<file path="config.mk">
export PLATFORM = ihp-sg13g2
export DESIGN_NAME = pc_sequencer
export DESIGN_NICKNAME = d
export VERILOG_FILES = /design/src/rtl/pc_sequencer.sv
export SDC_FILE = /design/constraint.sdc
export NUM_CORES = 1
export LEC_CHECK = 0
export BUFFER_PORTS_ARGS = -buffer_cell sg13g2_buf_2
export CAP_MARGIN = 20
export CORE_ASPECT_RATIO = 0.6
export CORE_MARGIN = 25
export CORE_UTILIZATION = 35
export CTS_CLUSTER_DIAMETER = 200
export DETAILED_ROUTE_END_ITERATION = 6
export GPL_TIMING_DRIVEN = 0
export PLACE_DENSITY = 0.6
export SYNTH_ARGS = -nofsm -noshare
export SYNTH_HDL_FRONTEND = slang
export SYNTH_SLANG_ARGS = --single-unit
</file>
<file path="constraint.sdc">
create_clock -name clk -period 3.7 [get_ports clk]
set_clock_uncertainty 0.2 [all_clocks]
set_input_delay 0.555 -clock clk [delete_from_list [all_inputs] [get_ports clk]]
set_output_delay 0.555 -clock clk [all_outputs]
set_load 0.02 [all_outputs]
</file>
<file path="src/rtl/pc_sequencer.sv">
// Fetch-stage program counter: sequential/branch/jump/call/return sequencing with a
// circular return-address stack, exception vectoring and target alignment checking.
module pc_sequencer #(
    parameter int              WIDTH        = 32,
    parameter int              INSTR_BYTES  = 4,
    parameter logic [WIDTH-1:0] RESET_VECTOR = '0,
    parameter logic [WIDTH-1:0] EXC_VECTOR   = 'h80,
    parameter int              RAS_DEPTH    = 4
) (
    input  logic                             clk,
    input  logic                             rst,
    input  logic [2:0]                       op,
    input  logic                             stall,
    input  logic                             exc,
    input  logic [WIDTH-1:0]                 offset,
    input  logic [WIDTH-1:0]                 target,
    output logic [WIDTH-1:0]                 pc,
    output logic [WIDTH-1:0]                 pc_seq,
    output logic                             redirect,
    output logic                             misalign,
    output logic                             ras_underflow,
    output logic [$clog2(RAS_DEPTH+1)-1:0]   ras_count
);

    localparam int CW = $clog2(RAS_DEPTH + 1);
    localparam int PW = $clog2(RAS_DEPTH);
    localparam logic [WIDTH-1:0] ALIGN_MASK = WIDTH'(INSTR_BYTES - 1);
    localparam logic [WIDTH-1:0] STEP       = WIDTH'(INSTR_BYTES);

    typedef enum logic [2:0] {
        OP_SEQ      = 3'b000,
        OP_BRANCH   = 3'b001,
        OP_JUMP     = 3'b010,
        OP_CALL     = 3'b011,
        OP_RET      = 3'b100,
        OP_HOLD     = 3'b101,
        OP_RELOAD   = 3'b110,
        OP_RESERVED = 3'b111
    } op_e;

    op_e              op_cmd;
    logic [WIDTH-1:0] ras_mem [RAS_DEPTH];
    logic [PW-1:0]    ras_top;
    logic [PW-1:0]    top_inc;
    logic [PW-1:0]    top_dec;

    logic [WIDTH-1:0] pc_next;
    logic [WIDTH-1:0] dest;
    logic [PW-1:0]    top_next;
    logic [CW-1:0]    count_next;
    logic             check_dest;
    logic             push_req;
    logic             push;
    logic             pop;
    logic             clear_ras;
    logic             redirect_next;
    logic             misalign_next;
    logic             underflow_next;

    assign op_cmd = op_e'(op);
    assign pc_seq = pc + STEP;

    // Pointer arithmetic wraps explicitly so non-power-of-two depths stay circular.
    assign top_inc = (ras_top == PW'(RAS_DEPTH - 1)) ? '0 : ras_top + 1'b1;
    assign top_dec = (ras_top == '0) ? PW'(RAS_DEPTH - 1) : ras_top - 1'b1;

    always_comb begin
        pc_next        = pc;
        dest           = pc;
        check_dest     = 1'b0;
        push_req       = 1'b0;
        push           = 1'b0;
        pop            = 1'b0;
        clear_ras      = 1'b0;
        redirect_next  = 1'b0;
        misalign_next  = 1'b0;
        underflow_next = 1'b0;

        if (exc) begin
            pc_next       = EXC_VECTOR;
            redirect_next = 1'b1;
        end else if (!stall) begin
            case (op_cmd)
                OP_SEQ: begin
                    pc_next = pc_seq;
                end
                OP_BRANCH: begin
                    dest       = pc + offset;
                    check_dest = 1'b1;
                end
                OP_JUMP: begin
                    dest       = target;
                    check_dest = 1'b1;
                end
                OP_CALL: begin
                    dest       = target;
                    check_dest = 1'b1;
                    push_req   = 1'b1;
                end
                OP_RET: begin
                    check_dest = 1'b1;
                    if (ras_count != '0) begin
                        dest = ras_mem[ras_top];
                        pop  = 1'b1;
                    end else begin
                        dest           = target;
                        underflow_next = 1'b1;
                    end
                end
                OP_RELOAD: begin
                    pc_next       = RESET_VECTOR;
                    clear_ras     = 1'b1;
                    redirect_next = 1'b1;
                end
                OP_HOLD, OP_RESERVED: begin
                    pc_next = pc;
                end
                default: begin
                    pc_next = pc;
                end
            endcase

            // A misaligned destination vectors to the exception handler; a misaligned
            // RET has already consumed its entry, but a misaligned CALL must not push.
            if (check_dest) begin
                redirect_next = 1'b1;
                if ((dest & ALIGN_MASK) != '0) begin
                    pc_next       = EXC_VECTOR;
                    misalign_next = 1'b1;
                end else begin
                    pc_next = dest;
                end
            end
            push = push_req && !misalign_next;
        end
    end

    always_comb begin
        top_next   = ras_top;
        count_next = ras_count;
        if (clear_ras) begin
            top_next   = '0;
            count_next = '0;
        end else if (push) begin
            top_next = top_inc;
            if (ras_count != CW'(RAS_DEPTH)) begin
                count_next = ras_count + 1'b1;
            end
        end else if (pop) begin
            top_next   = top_dec;
            count_next = ras_count - 1'b1;
        end
    end

    always_ff @(posedge clk or posedge rst) begin
        if (rst) begin
            pc            <= RESET_VECTOR;
            ras_top       <= '0;
            ras_count     <= '0;
            redirect      <= 1'b0;
            misalign      <= 1'b0;
            ras_underflow <= 1'b0;
        end else begin
            pc            <= pc_next;
            ras_top       <= top_next;
            ras_count     <= count_next;
            redirect      <= redirect_next;
            misalign      <= misalign_next;
            ras_underflow <= underflow_next;
        end
    end

    // Stack storage needs no reset; only entries counted by ras_count are ever read.
    always_ff @(posedge clk) begin
        if (push) begin
            ras_mem[top_inc] <= pc_seq;
        end
    end

endmodule

</file>
After elaboration in Yosys (flattened, before gate mapping)
Memory sizes are Yosys's and may differ from the RTL's.
Cells that the tools add are included.

word-level totals
  output and inout bits = 70
  bits in registers = 40
  input bits = 71
  word-level logic and storage cells = 85
  memories = 1
  RAM bits = 128

cells by class
  eq/ne operators = 10
  add/sub/neg operators = 6
  mux-type cells = 48
  reductions and logical operators = 13

memory list
  memory   words  width  read ports  clocked after memory_dff  write ports  line  text
  ras_mem  4      32     1           0                         1            42    logic [WIDTH-1:0] ras_mem [RAS_DEPTH];

operators by type and width
  cell                                                    count
  2-to-1 mux 32 bit                                       7
  one-hot mux 32 bit (3 select lines)                     1
  one-hot mux 32 bit (2 select lines)                     1
  adder 32 x 3 -> 32 bit (second input constant)          1
  adder 32 bit                                            1
  nonzero test 32 bit                                     1
  2-to-1 mux 1 bit                                        30
  2-to-1 mux 3 bit                                        4
  2-to-1 mux 2 bit                                        5
  equality test 3 x 2 -> 1 bit (second input constant)    2
  equality test 3 bit (second input constant)             2
  inequality test 6 x 3 -> 1 bit (second input constant)  1
  nonzero test 3 bit                                      2
  AND reduction 2 bit                                     2
  nonzero test 4 bit                                      1
  OR reduction 4 bit                                      1
  adder 3 x 1 -> 3 bit (second input constant)            1
  equality test 3 x 1 -> 1 bit (second input constant)    1
  logical NOT 3 bit                                       1
  inequality test 3 x 1 -> 1 bit (second input constant)  1
  inequality test 3 bit (second input constant)           1
  AND reduction 3 bit                                     1
  subtractor 3 x 1 -> 3 bit (second input constant)       1
  adder 2 x 1 -> 2 bit (second input constant)            1
  7 further kinds                                         7

Logic depth before layout (Yosys ltp)
Gate-level depths: netlist (run 1).

  depth in word-level cells = 16
  mapped depth = 18
  mapped depth without buffers = 12

Least setup slack after synthesis (run 1)
Ideal clock, no wire load.

  path kind = flip-flop to output port
  start = register pc[5]
  end = output pc_seq[31]
  stages on the path, launching flop included = 17
  arrival time = 2.180 ns
  slack = 0.765 ns
  path through = dfrbpq_1 -> buf_16 -> and4_1 -> buf_8 -> and3_2 -> buf_8 -> and4_1 -> buf_8 -> nand4_1 -> inv_2 -> and3_2 -> buf_8 -> and3_2 -> buf_8 -> nand3_1 -> xor2_1 -> inv_4

on the way
  longest elaborated chain between the ends = 1

RTL lines
  element                   line  text
  start: declaration        17    output logic [WIDTH-1:0] pc,
  start signal: assignment  164   pc <= pc_next;
  adder 32 x 3 -> 32 bit    61    assign pc_seq = pc + STEP;
  end: declaration          18    output logic [WIDTH-1:0] pc_seq,

Every way passes these cells.

Worst setup path after layout (run 1)
  start = register pc[5]
  end = output pc_seq[30]

The elaborated chain is that of the path after synthesis.

==> run summary, run 1 <==
============================================================================
Net switching power figure                                         0.00162 W
Pin count of the biggest net entering global routing                      17
Instance count along the most critical hold path                           2
Combinational power share                                              21.5%
Effective utilization at floorplan                                     35.6%
Worst-case hold path end point                                  ras_mem[1][4]
Category of the critical setup timing path                        reg -> out
Area leader, netlist                                                dfrbpq_1
Worst-case headroom to the max-slew limit                              78.8%
Capturing point of the worst reg2reg path                             pc[31]
Ordered cell list for the critical path                         buf_16, and4_1, buf_8, and3_2, buf_8, and4_1, buf_8, nand4_1, inv_2, and3_2, buf_8, and3_2, buf_8, nand2_1, xor2_1, inv_1, buf_2
TritonCTS clock tree                                                   built
Final #Nets                                                             1609
Class of the tightest hold or removal check                       reg -> reg
DR pass1 iterations                                                        5
Switch share                                                           23.0%
H-tree lvl count                                                           5
Final core utilization                                                 45.0%
Distinct cell type count of the synthesized netlist                       35
Initial antenna violation count                                            0
Total I/O pin count                                                      141
Highest attainable clock frequency                                   287 MHz
Final Wtd Congestion                                                   0.538
Drt wl/cell                                                          33.6 µm
Critical path data arrival time                                      2.73 ns
Total via count after detailed routing                                  9485
Violations in the final reports                                 fanout limit
# Taps                                                                     0
Final max-slew violation count                                             0
Number of endpoints failing setup at the final stage                       0
Seq pwr share                                                          40.8%
Number of instances in the synthesized netlist                          1165
Critical Path Source Type                                               flop
Clock Sink Count                                                         158
Die Area                                                          0.0780 mm²
Buffer type at the clock tree root                                    buf_16
Detailed Place HPWL                                                 41300 µm
Max-fanout violation count                                                 1
Reg2reg path depth                                                        14
Endpoint required time on the critical path                          2.94 ns
Sequential-to-total area share from yosys stat                         42.6%
Overall routed net length                                           51600 µm
Post-layout worst setup margin                                      0.210 ns
Worst-path cell with the longest stage delay                          xor2_1
Share of layout cells above drive strength 1                           13.7%
Placed Cells incl. Taps                                                 1486
Worst setup path startpoint                                            pc[5]
Synth-to-Final Area Change                                             26.4%
Cell types with the largest area share after synthesis          dfrbpq_1, o21ai_1, nand2_1
Clock network latency to the later pin of the worst-skew pair        0.29 ns
RSZ-0062 raised after global routing                                   false
Shortest period the worst path allows                                3.49 ns
Max VDD drop                                                        0.0107 V
Cell Count, Final, Fillers Out                                          1538
Drt first-iter violations                                                554
Core Footprint                                                    0.0510 mm²
Max stage delay on crit path                                         0.32 ns
Worst reg2reg path startpoint                                          pc[2]
Most used cells in the layout excluding fill and tap cells      o21ai_1, nand2_1, buf_1
CP Capture Type                                                 primary output
Die Y                                                                 226 µm
Internal Pwr Total                                                 0.00542 W
GRT Util Overall                                                       8.47%
Antenna viol nets, final                                                   0
Total gr overflow                                                          0
Synthesized area                                                  0.0182 mm²
Worst setup slack after placement                                   0.381 ns
FP Rows                                                                   46
Transition time at the pin with the least slew margin               0.531 ns
Ratio of routed vias to standard cells                                  6.17
Die X                                                                 344 µm
Total power divided by cell area                                  307 mW/mm²
Clock transition at the registers of the reported paths              0.02 ns
Avg Inst Size Synth                                                 15.6 µm²
Via count of the first global-routing pass                              9658
Outcome                                                         complete, but fails checks
Top-area cell type share of the netlist area                           42.6%
Share of total power in the clock network                              37.7%
Final TNS setup                                                         0 ns
Number of buffers created by CTS                                          49
Flop and latch count out of synthesis                                    158
Top cell by count, worst path                                          buf_8
Hold_sp                                                         ras_mem[1][4]
Worst-path fanout max                                                      8
Input/output buffers                                                     127
Static power due to leakage                                          1900 nW
Sum of internal, switching and leakage power                       0.00704 W
Max cap viols                                                              0
Global-route wire length before repair                              73900 µm
Most common cell after layout, fill and taps aside                   o21ai_1
Share of the clock period used by the worst path after layout          94.3%
Maximum count of clock buffers along a single path                         3
Diodes inserted                                                            0
DRC violations left                                                        0
Fillcell total                                                          3070
Yosys warns                                                                1
Final hold vios                                                            0
Reg-to-reg slack, setup                                              0.76 ns
============================================================================
-- power by group through the flow --
stage	registers [W]	clock network, W	logic [W]
global placement	0.00288	0	0.00146
floorplan	0.00288	0	0.00105
CTS	0.00287	0.00265	0.00152
finish	0.00287	0.00265	0.00152
detailed placement	0.00288	0	0.00151
global route	0.00289	0.00273	0.00163
-- metrics by stage --
step,instance area [µm²],hold slack (ns)
2_1_floorplan,19100,0.0622
3_3_place_gp,20200,0.0705
3_5_place_dp,20700,0.0754
4_1_cts,23000,0.0811
5_1_grt,23000,0.0923
6_report,23000,0.0795
-- flip-flops by register name, indices dropped and copies added (netlist names) --
register	count
redirect	1
misalign	1
pc	30
ras_mem	120
ras_count	3
ras_underflow	1
ras_top	2
-- per-layer routing --
metal | track usage [%] | wire length [µm] | vias up
Metal1 | - | - | 4781
Metal2 | 18.8 | 24500 | 4446
Metal3 | 15.3 | 25700 | 258
Metal4 | 0.0930 | 1460 | 0
Metal5 | 0 | 0 | -
-- kinds of logic (layout without fill, tap and decap cells) --
logic type	Yosys count	count (layout)	synth area share, %
AND/OR/NAND/NOR	369	369	16.5
AO/OA/AOI/OAI	326	326	17.7
buffers and inverters	182	433	8.73
flip-flops	158	158	42.6
XOR/XNOR	83	83	6.63
multiplexers	45	45	7.79
other	2	124	0.0799
-- cell usage after synthesis --
library cell  number
o21ai_1          179
tielo              1
buf_2              8
nor2b_1            6
and3_1             6
nand2b_1          13
and4_1             4
a221oi_1          19
nor3_1            14
inv_1             64
or3_1              1
and3_2             3
buf_8             19
a21o_1            14
dfrbpq_1         158
nand3_1           25
inv_4              1
a22oi_1           58
buf_4              2
xnor2_1           65
inv_2              1
nand2_1          161
tiehi              1
nor4_1             8
nand4_1            4
nor2_1            88
buf_16             1
and2_1            14
nand3b_1           5
buf_1             86
xor2_1            18
mux4_1            30
a21oi_1           56
mux2_1            15
or2_1             17
-- worst max-delay path, delay by kind of cell (launching register included) --
kind	cells	cell delay, ns
xor gates and xnor gates	1	0.32
and+or+nand+nor	7	1.10
DFF	1	0.22
buffers and inverters	9	0.79
-- worst max-delay path by stage --
stage                 end  slack, ns  depth (start not counted)
2_1_floorplan  pc_seq[31]       0.77                         16
3_3_place_gp   pc_seq[31]       0.40                         17
3_5_place_dp   pc_seq[31]       0.38                         17
4_1_cts        pc_seq[31]       0.05                         17
5_1_grt        pc_seq[30]       0.06                         17
6_report       pc_seq[30]       0.21                         17
-- what timing repair did --
action                                  4_1_cts  5_1_grt
endpoints found under the setup margin        0        1
hold buffers                                  0        0
setup buffers                                 0        1
gates resized for setup                       0        0
-- final cells by class --
| class | count | area (µm²) | share of cell area [%] |
|---|---|---|---|
| buffer | 116 | 1220 | 5.31 |
| clock buffer | 49 | 2220 | 9.68 |
| clock inverter | 2 | 10.9 | 0.0474 |
| inverter | 66 | 367 | 1.60 |
| multi-input combinational | 823 | 8830 | 38.4 |
| sequential | 158 | 7740 | 33.7 |
| tie | 124 | 900 | 3.92 |
| timing repair buffer | 200 | 1680 | 7.32 |
Note: power is estimated with default switching activity, not from simulation.
==> inputs of run 2 (changes only) <==
Settings changed: BUFFER_PORTS_ARGS -buffer_cell sg13g2_buf_2 to unset, CORE_UTILIZATION 35 to 29, DONT_BUFFER_PORTS set to 1, PLACE_DENSITY 0.6 to 0.5.
==> run 2 against run 1 <==
Effect of this change: the run still ends with fanout limit unresolved; highest routed layer is now Metal5; non-clock buffer count down 125; sequential power up 1%; register-to-register slack worse by 0.11 ns; cell area down 5.0%; via count down 3.6%; total power down 1.3%; largest cell class unchanged.
==> run summary, run 2 (same netlist as run 1, synthesis figures left out) <==
==================================================================================
Die Area                                                                0.0910 mm²   +17%
Top Registers                                                         ras_mem x120, pc x30, ras_count x3
Metal2 wire length                                                        26500 µm   +8.2%
Category of the critical setup timing path                              reg -> out
Input/output buffers                                                             0   -100%
Total power divided by cell area                                        318 mW/mm²   +3.8%
Violations in the final reports                                       fanout limit
Final hold vios                                                                  0   unchanged
Synth-to-Final Area Change                                                   20.2%
Die Y                                                                       244 µm   +7.7%
Effective utilization at floorplan                                           29.8%   -5.8 points
Antenna viol nets, final                                                         0   unchanged
Buffer type at the clock tree root                                          buf_16
Worst-path cell with the longest stage delay                               xnor2_1
Drt wl/cell                                                                37.8 µm   +13%
Net switching power figure                                               0.00159 W   -2.0%
Top routing layer used                                                      Metal5
Ratio of routed vias to standard cells                                        6.47   +4.9%
Clock transition at the registers of the reported paths                    0.02 ns   about the same
Drt first-iter violations                                                      595   +7.4%
Final #Nets                                                                   1484   -7.8%
Internal Pwr Total                                                       0.00536 W   -1.1%
Final TNS setup                                                               0 ns   unchanged
Max VDD drop                                                             0.00459 V   -57%
Shortest period the worst path allows                                      3.49 ns   -0.00343 ns
Hold_sp                                                               ras_mem[0][29]
Seq pwr share                                                                41.9%   +1.1 points
TritonCTS clock tree                                                         built
Transition time at the pin with the least slew margin                     0.621 ns   +0.0904 ns
Total I/O pin count                                                            141   unchanged
Detailed Place HPWL                                                       43700 µm   +5.9%
Number of buffers created by CTS                                                49   unchanged
DRC violations left                                                              0   unchanged
Critical path data arrival time                                            2.73 ns   about the same
Number of endpoints failing setup at the final stage                             0   unchanged
Clock network latency to the later pin of the worst-skew pair              0.30 ns   about the same
Worst setup path startpoint                                                  pc[5]
Class of the tightest hold or removal check                             reg -> reg
Worst-path fanout max                                                            8   unchanged
# Taps                                                                           0   unchanged
Max stage delay on crit path                                               0.33 ns   about the same
Overall routed net length                                                 53400 µm   +3.5%
Worst reg2reg path startpoint                                                pc[2]
Wire length on Metal4                                                      1300 µm   -11%
Share of the clock period used by the worst path after layout                94.2%   about the same
Ordered cell list for the critical path                               buf_16, and4_1, buf_8, and3_2, buf_8, and4_1, buf_8, and3_1, buf_1, and2_1, buf_1, and2_1, buf_1, xnor2_1, inv_1
Final max-slew violation count                                                   0   unchanged
Final Wtd Congestion                                                         0.510   -5.2%
Pin count of the biggest net entering global routing                            17   unchanged
FP Rows                                                                         50   +8.7%
Highest attainable clock frequency                                         287 MHz   about the same
GRT Util Overall                                                             7.56%   -0.91 points
Outcome                                                               complete, but fails checks
Total gr overflow                                                                0   unchanged
Number of instances resized during post-cts repair                               0   unchanged
Static power due to leakage                                                2580 nW   +36%
Worst-case headroom to the max-slew limit                                    75.2%   -3.6 points
Maximum count of clock buffers along a single path                               3   unchanged
H-tree lvl count                                                                 5   unchanged
Clock Sink Count                                                               158   unchanged
Max cap viols                                                                    0   unchanged
Global-route wire length before repair                                    75100 µm   +1.5%
Detail Route Metal3 WL                                                    25700 µm   about the same
Endpoint required time on the critical path                                2.94 ns   about the same
RSZ-0062 raised after global routing                                         false
CP Capture Type                                                       primary output
Most used cells in the layout excluding fill and tap cells            o21ai_1, buf_1, nand2_1
DR pass1 iterations                                                              5   unchanged
Share of layout cells above drive strength 1                                 5.94%   -7.8 points
Core Footprint                                                          0.0610 mm²   +20%
Share of total power in the clock network                                    38.0%   +0.3 points
Initial antenna violation count                                                  0   unchanged
Max-fanout violation count                                                       1   unchanged
Largest reg by FF count                                                    ras_mem
Flip-flop count of the largest register, all copies and words added            120   unchanged
Via count of the first global-routing pass                                    9377   -2.9%
Most common cell after layout, fill and taps aside                         o21ai_1
Combinational power share                                                    20.0%   -1.5 points
Critical Path Source Type                                                     flop
Sum of internal, switching and leakage power                             0.00695 W   -1.3%
Die X                                                                       373 µm   +8.4%
Total via count after detailed routing                                        9145   -3.6%
Switch share                                                                 22.8%   -0.16 points
Diodes inserted                                                                  0   unchanged
==================================================================================
-- run 2: cell type report --
cell class              count  area (µm²)
plain buffers             116        1220
clock buffers              49        2220
clock inverters             2        10.9
fillers                  3900       39100
inverters                  66         367
multi-input cells         823        8830
flip-flops and latches    158        7740
tie cells                 124         900
repair buffers             75         544
-- run 2: critical path: cells and delay by family, from the launching register on --
family | cells | cell delay [ns]
AND/OR/NAND/NOR | 6 | 0.84
flip-flops | 1 | 0.28
buffers and inverters | 8 | 0.97
XOR/XNOR | 1 | 0.33
-- run 2: final timing paths --
path	endpoint	depth (start not counted)	slack (ns)
hold reg to reg	ras_mem[0][29]	2	0.08
max in group asynchronous	pc[5]	3	2.37
hold / removal	ras_mem[0][29]	2	0.08
setup reg to reg	pc[29]	14	0.65
min in group asynchronous	ras_underflow	2	0.48
setup / recovery	pc_seq[23]	15	0.21
-- run 2: stage by stage --
stage	hold slack, ns	util (%)	worst slack [ns]	std cells	area (µm²)
after floorplan	0.0622	-	0.765	1287	19100
after global placement	0.0716	31.3	0.255	1287	19100
after detailed placement	0.0758	32.1	0.247	1358	19600
after CTS	0.0817	35.8	0.0807	1411	21800
after global routing	0.0893	35.8	0.0698	1413	21800
final	0.0810	35.8	0.214	1413	21800
-- run 2: what timing repair did --
item / 4_1_cts / 5_1_grt
hold buffers: 0 / 0
setup buffers: 2 / 2
setup endpoints to repair: 2 / 2
pin swaps: 1 / 2
-- run 2: power by group through the flow --
stage          Sequential, W  Combinational [W]  Clock, W
2_1_floorplan        0.00288            0.00105         0
3_3_place_gp         0.00293            0.00134         0
3_5_place_dp         0.00293            0.00138         0
4_1_cts              0.00292            0.00139   0.00265
5_1_grt              0.00294            0.00151   0.00273
6_report             0.00291            0.00139   0.00264
-- run 2: routing by layer --
metal | track usage (%) | vias up
Metal1 | - | 4540
Metal2 | 17.2 | 4401
Metal3 | 13.4 | 202
Metal4 | 0.0519 | 2
Metal5 | 0 | -
==> inputs of run 3 (changes only) <==
Settings changed: CTS_BUF_LIST set to sg13g2_buf_4, MAX_ROUTING_LAYER set to Metal4.
==> run 3 against run 2 <==
Effect of this change: cell count increased by 0.14%; worst hold slack improved by 0.0052 ns; cell area decreased by 6.8%; critical path depth increased by 2; the run still ends with fanout limit unresolved; largest power group unchanged; register-to-register slack got worse by 0.06 ns; setup slack improved by 0.0068 ns.
==> run summary, run 3 (same netlist as run 1, synthesis figures left out) <==
==================================================================================
Capturing point of the worst reg2reg path                                   pc[29]
# Taps                                                                           0   unchanged
CP Capture Type                                                       primary output
Violations in the final reports                                       fanout limit
H-tree lvl count                                                                 5   unchanged
Max cap viols                                                                    0   unchanged
Effective utilization at floorplan                                           29.8%   unchanged
Clock transition at the registers of the reported paths                    0.05 ns   +0.03 ns
Clock network latency to the later pin of the worst-skew pair              0.42 ns   +0.12 ns
Count of cell instances traversed by the critical path                          17   +2
Destination of the critical timing path                                 pc_seq[30]
Top Registers                                                         ras_mem x120, pc x30, ras_count x3
Via count of the first global-routing pass                                    9415   +0.41%
Flip-flop count of the largest register, all copies and words added            120   unchanged
Fin area                                                                0.0204 mm²   -6.8%
Transition time at the pin with the least slew margin                     0.623 ns   +0.00221 ns
Most used cells in the layout excluding fill and tap cells            o21ai_1, buf_1, nand2_1
Final Wtd Congestion                                                         0.612   +20%
Most common cell after layout, fill and taps aside                         o21ai_1
Largest reg by FF count                                                    ras_mem
Die Area                                                                0.0910 mm²   unchanged
Shortest period the worst path allows                                      3.48 ns   -0.00678 ns
Overall routed net length                                                 53400 µm   about the same
Drt wl/cell                                                                37.7 µm   -0.24%
Die X                                                                       373 µm   unchanged
Synth-to-Final Area Change                                                   12.0%
Number of buffers created by CTS                                                49   unchanged
Global-route wire length before repair                                    74900 µm   -0.20%
Final max-slew violation count                                                   0   unchanged
Buffer type at the clock tree root                                           buf_4
Total gr overflow                                                                0   unchanged
Share of the clock period used by the worst path after layout                94.0%   -0.18 points
Critical path data arrival time                                            2.72 ns   about the same
Final #Nets                                                                   1486   +0.13%
Total via count after detailed routing                                        9122   -0.25%
Instance area at placement                                              0.0196 mm²   unchanged
Input/output buffers                                                             0   unchanged
Antenna viol nets, final                                                         0   unchanged
Core Footprint                                                          0.0610 mm²   unchanged
Hold buffer count at cts                                                         0   unchanged
Placed Cells incl. Taps                                                       1358   unchanged
Worst reg2reg path startpoint                                                pc[2]
Max stage delay on crit path                                               0.29 ns   -0.04 ns
Worst setup path startpoint                                                  pc[5]
Final TNS setup                                                               0 ns   unchanged
Category of the critical setup timing path                              reg -> out
Diodes inserted                                                                  0   unchanged
Endpoint required time on the critical path                                2.94 ns   about the same
DR pass1 iterations                                                              4   -1
Top cell by count, worst path                                                buf_8
Buffer and inverter count on the worst path                                      9   +1
Pin count of the biggest net entering global routing                            17   unchanged
Number of endpoints failing setup at the final stage                             0   unchanged
TritonCTS clock tree                                                         built
Total I/O pin count                                                            141   unchanged
Critical Path Source Type                                                     flop
RSZ-0062 raised after global routing                                         false
Reg-to-reg slack, setup                                                    0.59 ns   -0.06 ns
Total power divided by cell area                                        258 mW/mm²   -19%
Die Y                                                                       244 µm   unchanged
Share of layout cells above drive strength 1                                 6.08%   +0.13 points
Highest attainable clock frequency                                         287 MHz   +0.19%
Worst-case headroom to the max-slew limit                                    75.1%   -0.088 points
Initial antenna violation count                                                  0   unchanged
Cell Count, Final, Fillers Out                                                1415   +0.14%
Maximum count of clock buffers along a single path                               3   unchanged
Outcome                                                               complete, but fails checks
Worst-path fanout max                                                            8   unchanged
Final core utilization                                                       33.4%   -2.4 points
FP Rows                                                                         50   unchanged
Drt first-iter violations                                                      585   -1.7%
Reg2reg path depth                                                              14   unchanged
Class of the tightest hold or removal check                             reg -> reg
Detailed Place HPWL                                                       43700 µm   unchanged
Static power due to leakage                                                2620 nW   +1.4%
Worst-path cell with the longest stage delay                              dfrbpq_1
GRT Util Overall                                                             10.4%   +2.9 points
Max VDD drop                                                             0.00562 V   +22%
Max-fanout violation count                                                       1   unchanged
Ordered cell list for the critical path                               buf_16, and4_1, buf_8, and3_2, buf_8, and4_1, buf_8, nand4_1, buf_4, inv_2, and3_2, buf_8, and3_2, buf_8, nand2_1, xor2_1, inv_1
Fillcell total                                                                4040   +3.6%
Final hold vios                                                                  0   unchanged
DRC violations left                                                              0   unchanged
Critical path's top delay family                                      simple AND/OR/NAND/NOR gates
Clock Sink Count                                                               158   unchanged
Ratio of routed vias to standard cells                                        6.45   -0.39%
==================================================================================
==> run 3: cell count changes in the layout (fill, tap and decap cells not counted), sizes merged <==
cell	delta
buf	+2
==> run 3: worst min-delay path, cell delays in order (launching register included) <==
cell and delay (ns):
dfrbpq_1 0.18, nand2_1 0.04, o21ai_1 0.04
==> run 3: what timing repair did <==
| action | 4_1_cts | 5_1_grt |
|---|---|---|
| endpoints found under the hold margin | 0 | 0 |
| endpoints found under the setup margin | 4 | 6 |
| pin swaps | 3 | 3 |
| setup buffers | 4 | 2 |
| resized for setup | 0 | 1 |
==> run 3: final cells by class <==
type                    count  area (µm²)  share of cell area (%)
plain buffers             116        1220                    5.99
multi-input cells         823        8840                    43.4
flip-flops and latches    158        7740                    38.0
tie cells                 124         900                    4.42
repair buffers             77         566                    2.78
inverters                  66         367                    1.80
clock buffers              49         711                    3.49
clock inverters             2        10.9                  0.0535
==> run 3: per-layer routing <==
| metal | part of all wire (%) | wire length [µm] | track usage [%] | up-vias |
|---|---|---|---|---|
| Metal1 | - | - | - | 4539 |
| Metal5 | 0 | 0 | - | - |
| Metal2 | 50 | 26400 | 17.0 | 4379 |
| Metal4 | 2.5 | 1340 | 0.118 | 0 |
| Metal3 | 48 | 25600 | 13.4 | 204 |
==> run 3: worst min-delay path by stage <==
stage / from / endpoint / slack, ns / depth (start not counted)
finish: ras_mem[3][4] / ras_mem[3][4] / 0.09 / 2
global route: stall / redirect / 0.06 / 2
CTS: stall / redirect / 0.08 / 2
floorplan: ras_mem[1][10] / ras_mem[1][10] / 0.06 / 2
global placement: ras_mem[3][21] / ras_mem[3][21] / 0.07 / 2
detailed placement: ras_mem[0][21] / ras_mem[0][21] / 0.08 / 2
==> run 3: power breakdown <==
part / switching, W / internal, W
logic: 0.000717 / 0.000680
clock network: 0.000470 / 0.000486
registers: 0.000152 / 0.00275
total: 0.00134 / 0.00391
==> run 3: metrics by stage <==
step                setup WS [ns]  hold slack, ns  total power, W
finish                      0.221          0.0863         0.00526
global route               0.0585          0.0643         0.00547
CTS                        0.0776          0.0754         0.00526
detailed placement          0.247          0.0758         0.00432
global placement            0.255          0.0716         0.00427
floorplan                   0.765          0.0622         0.00393
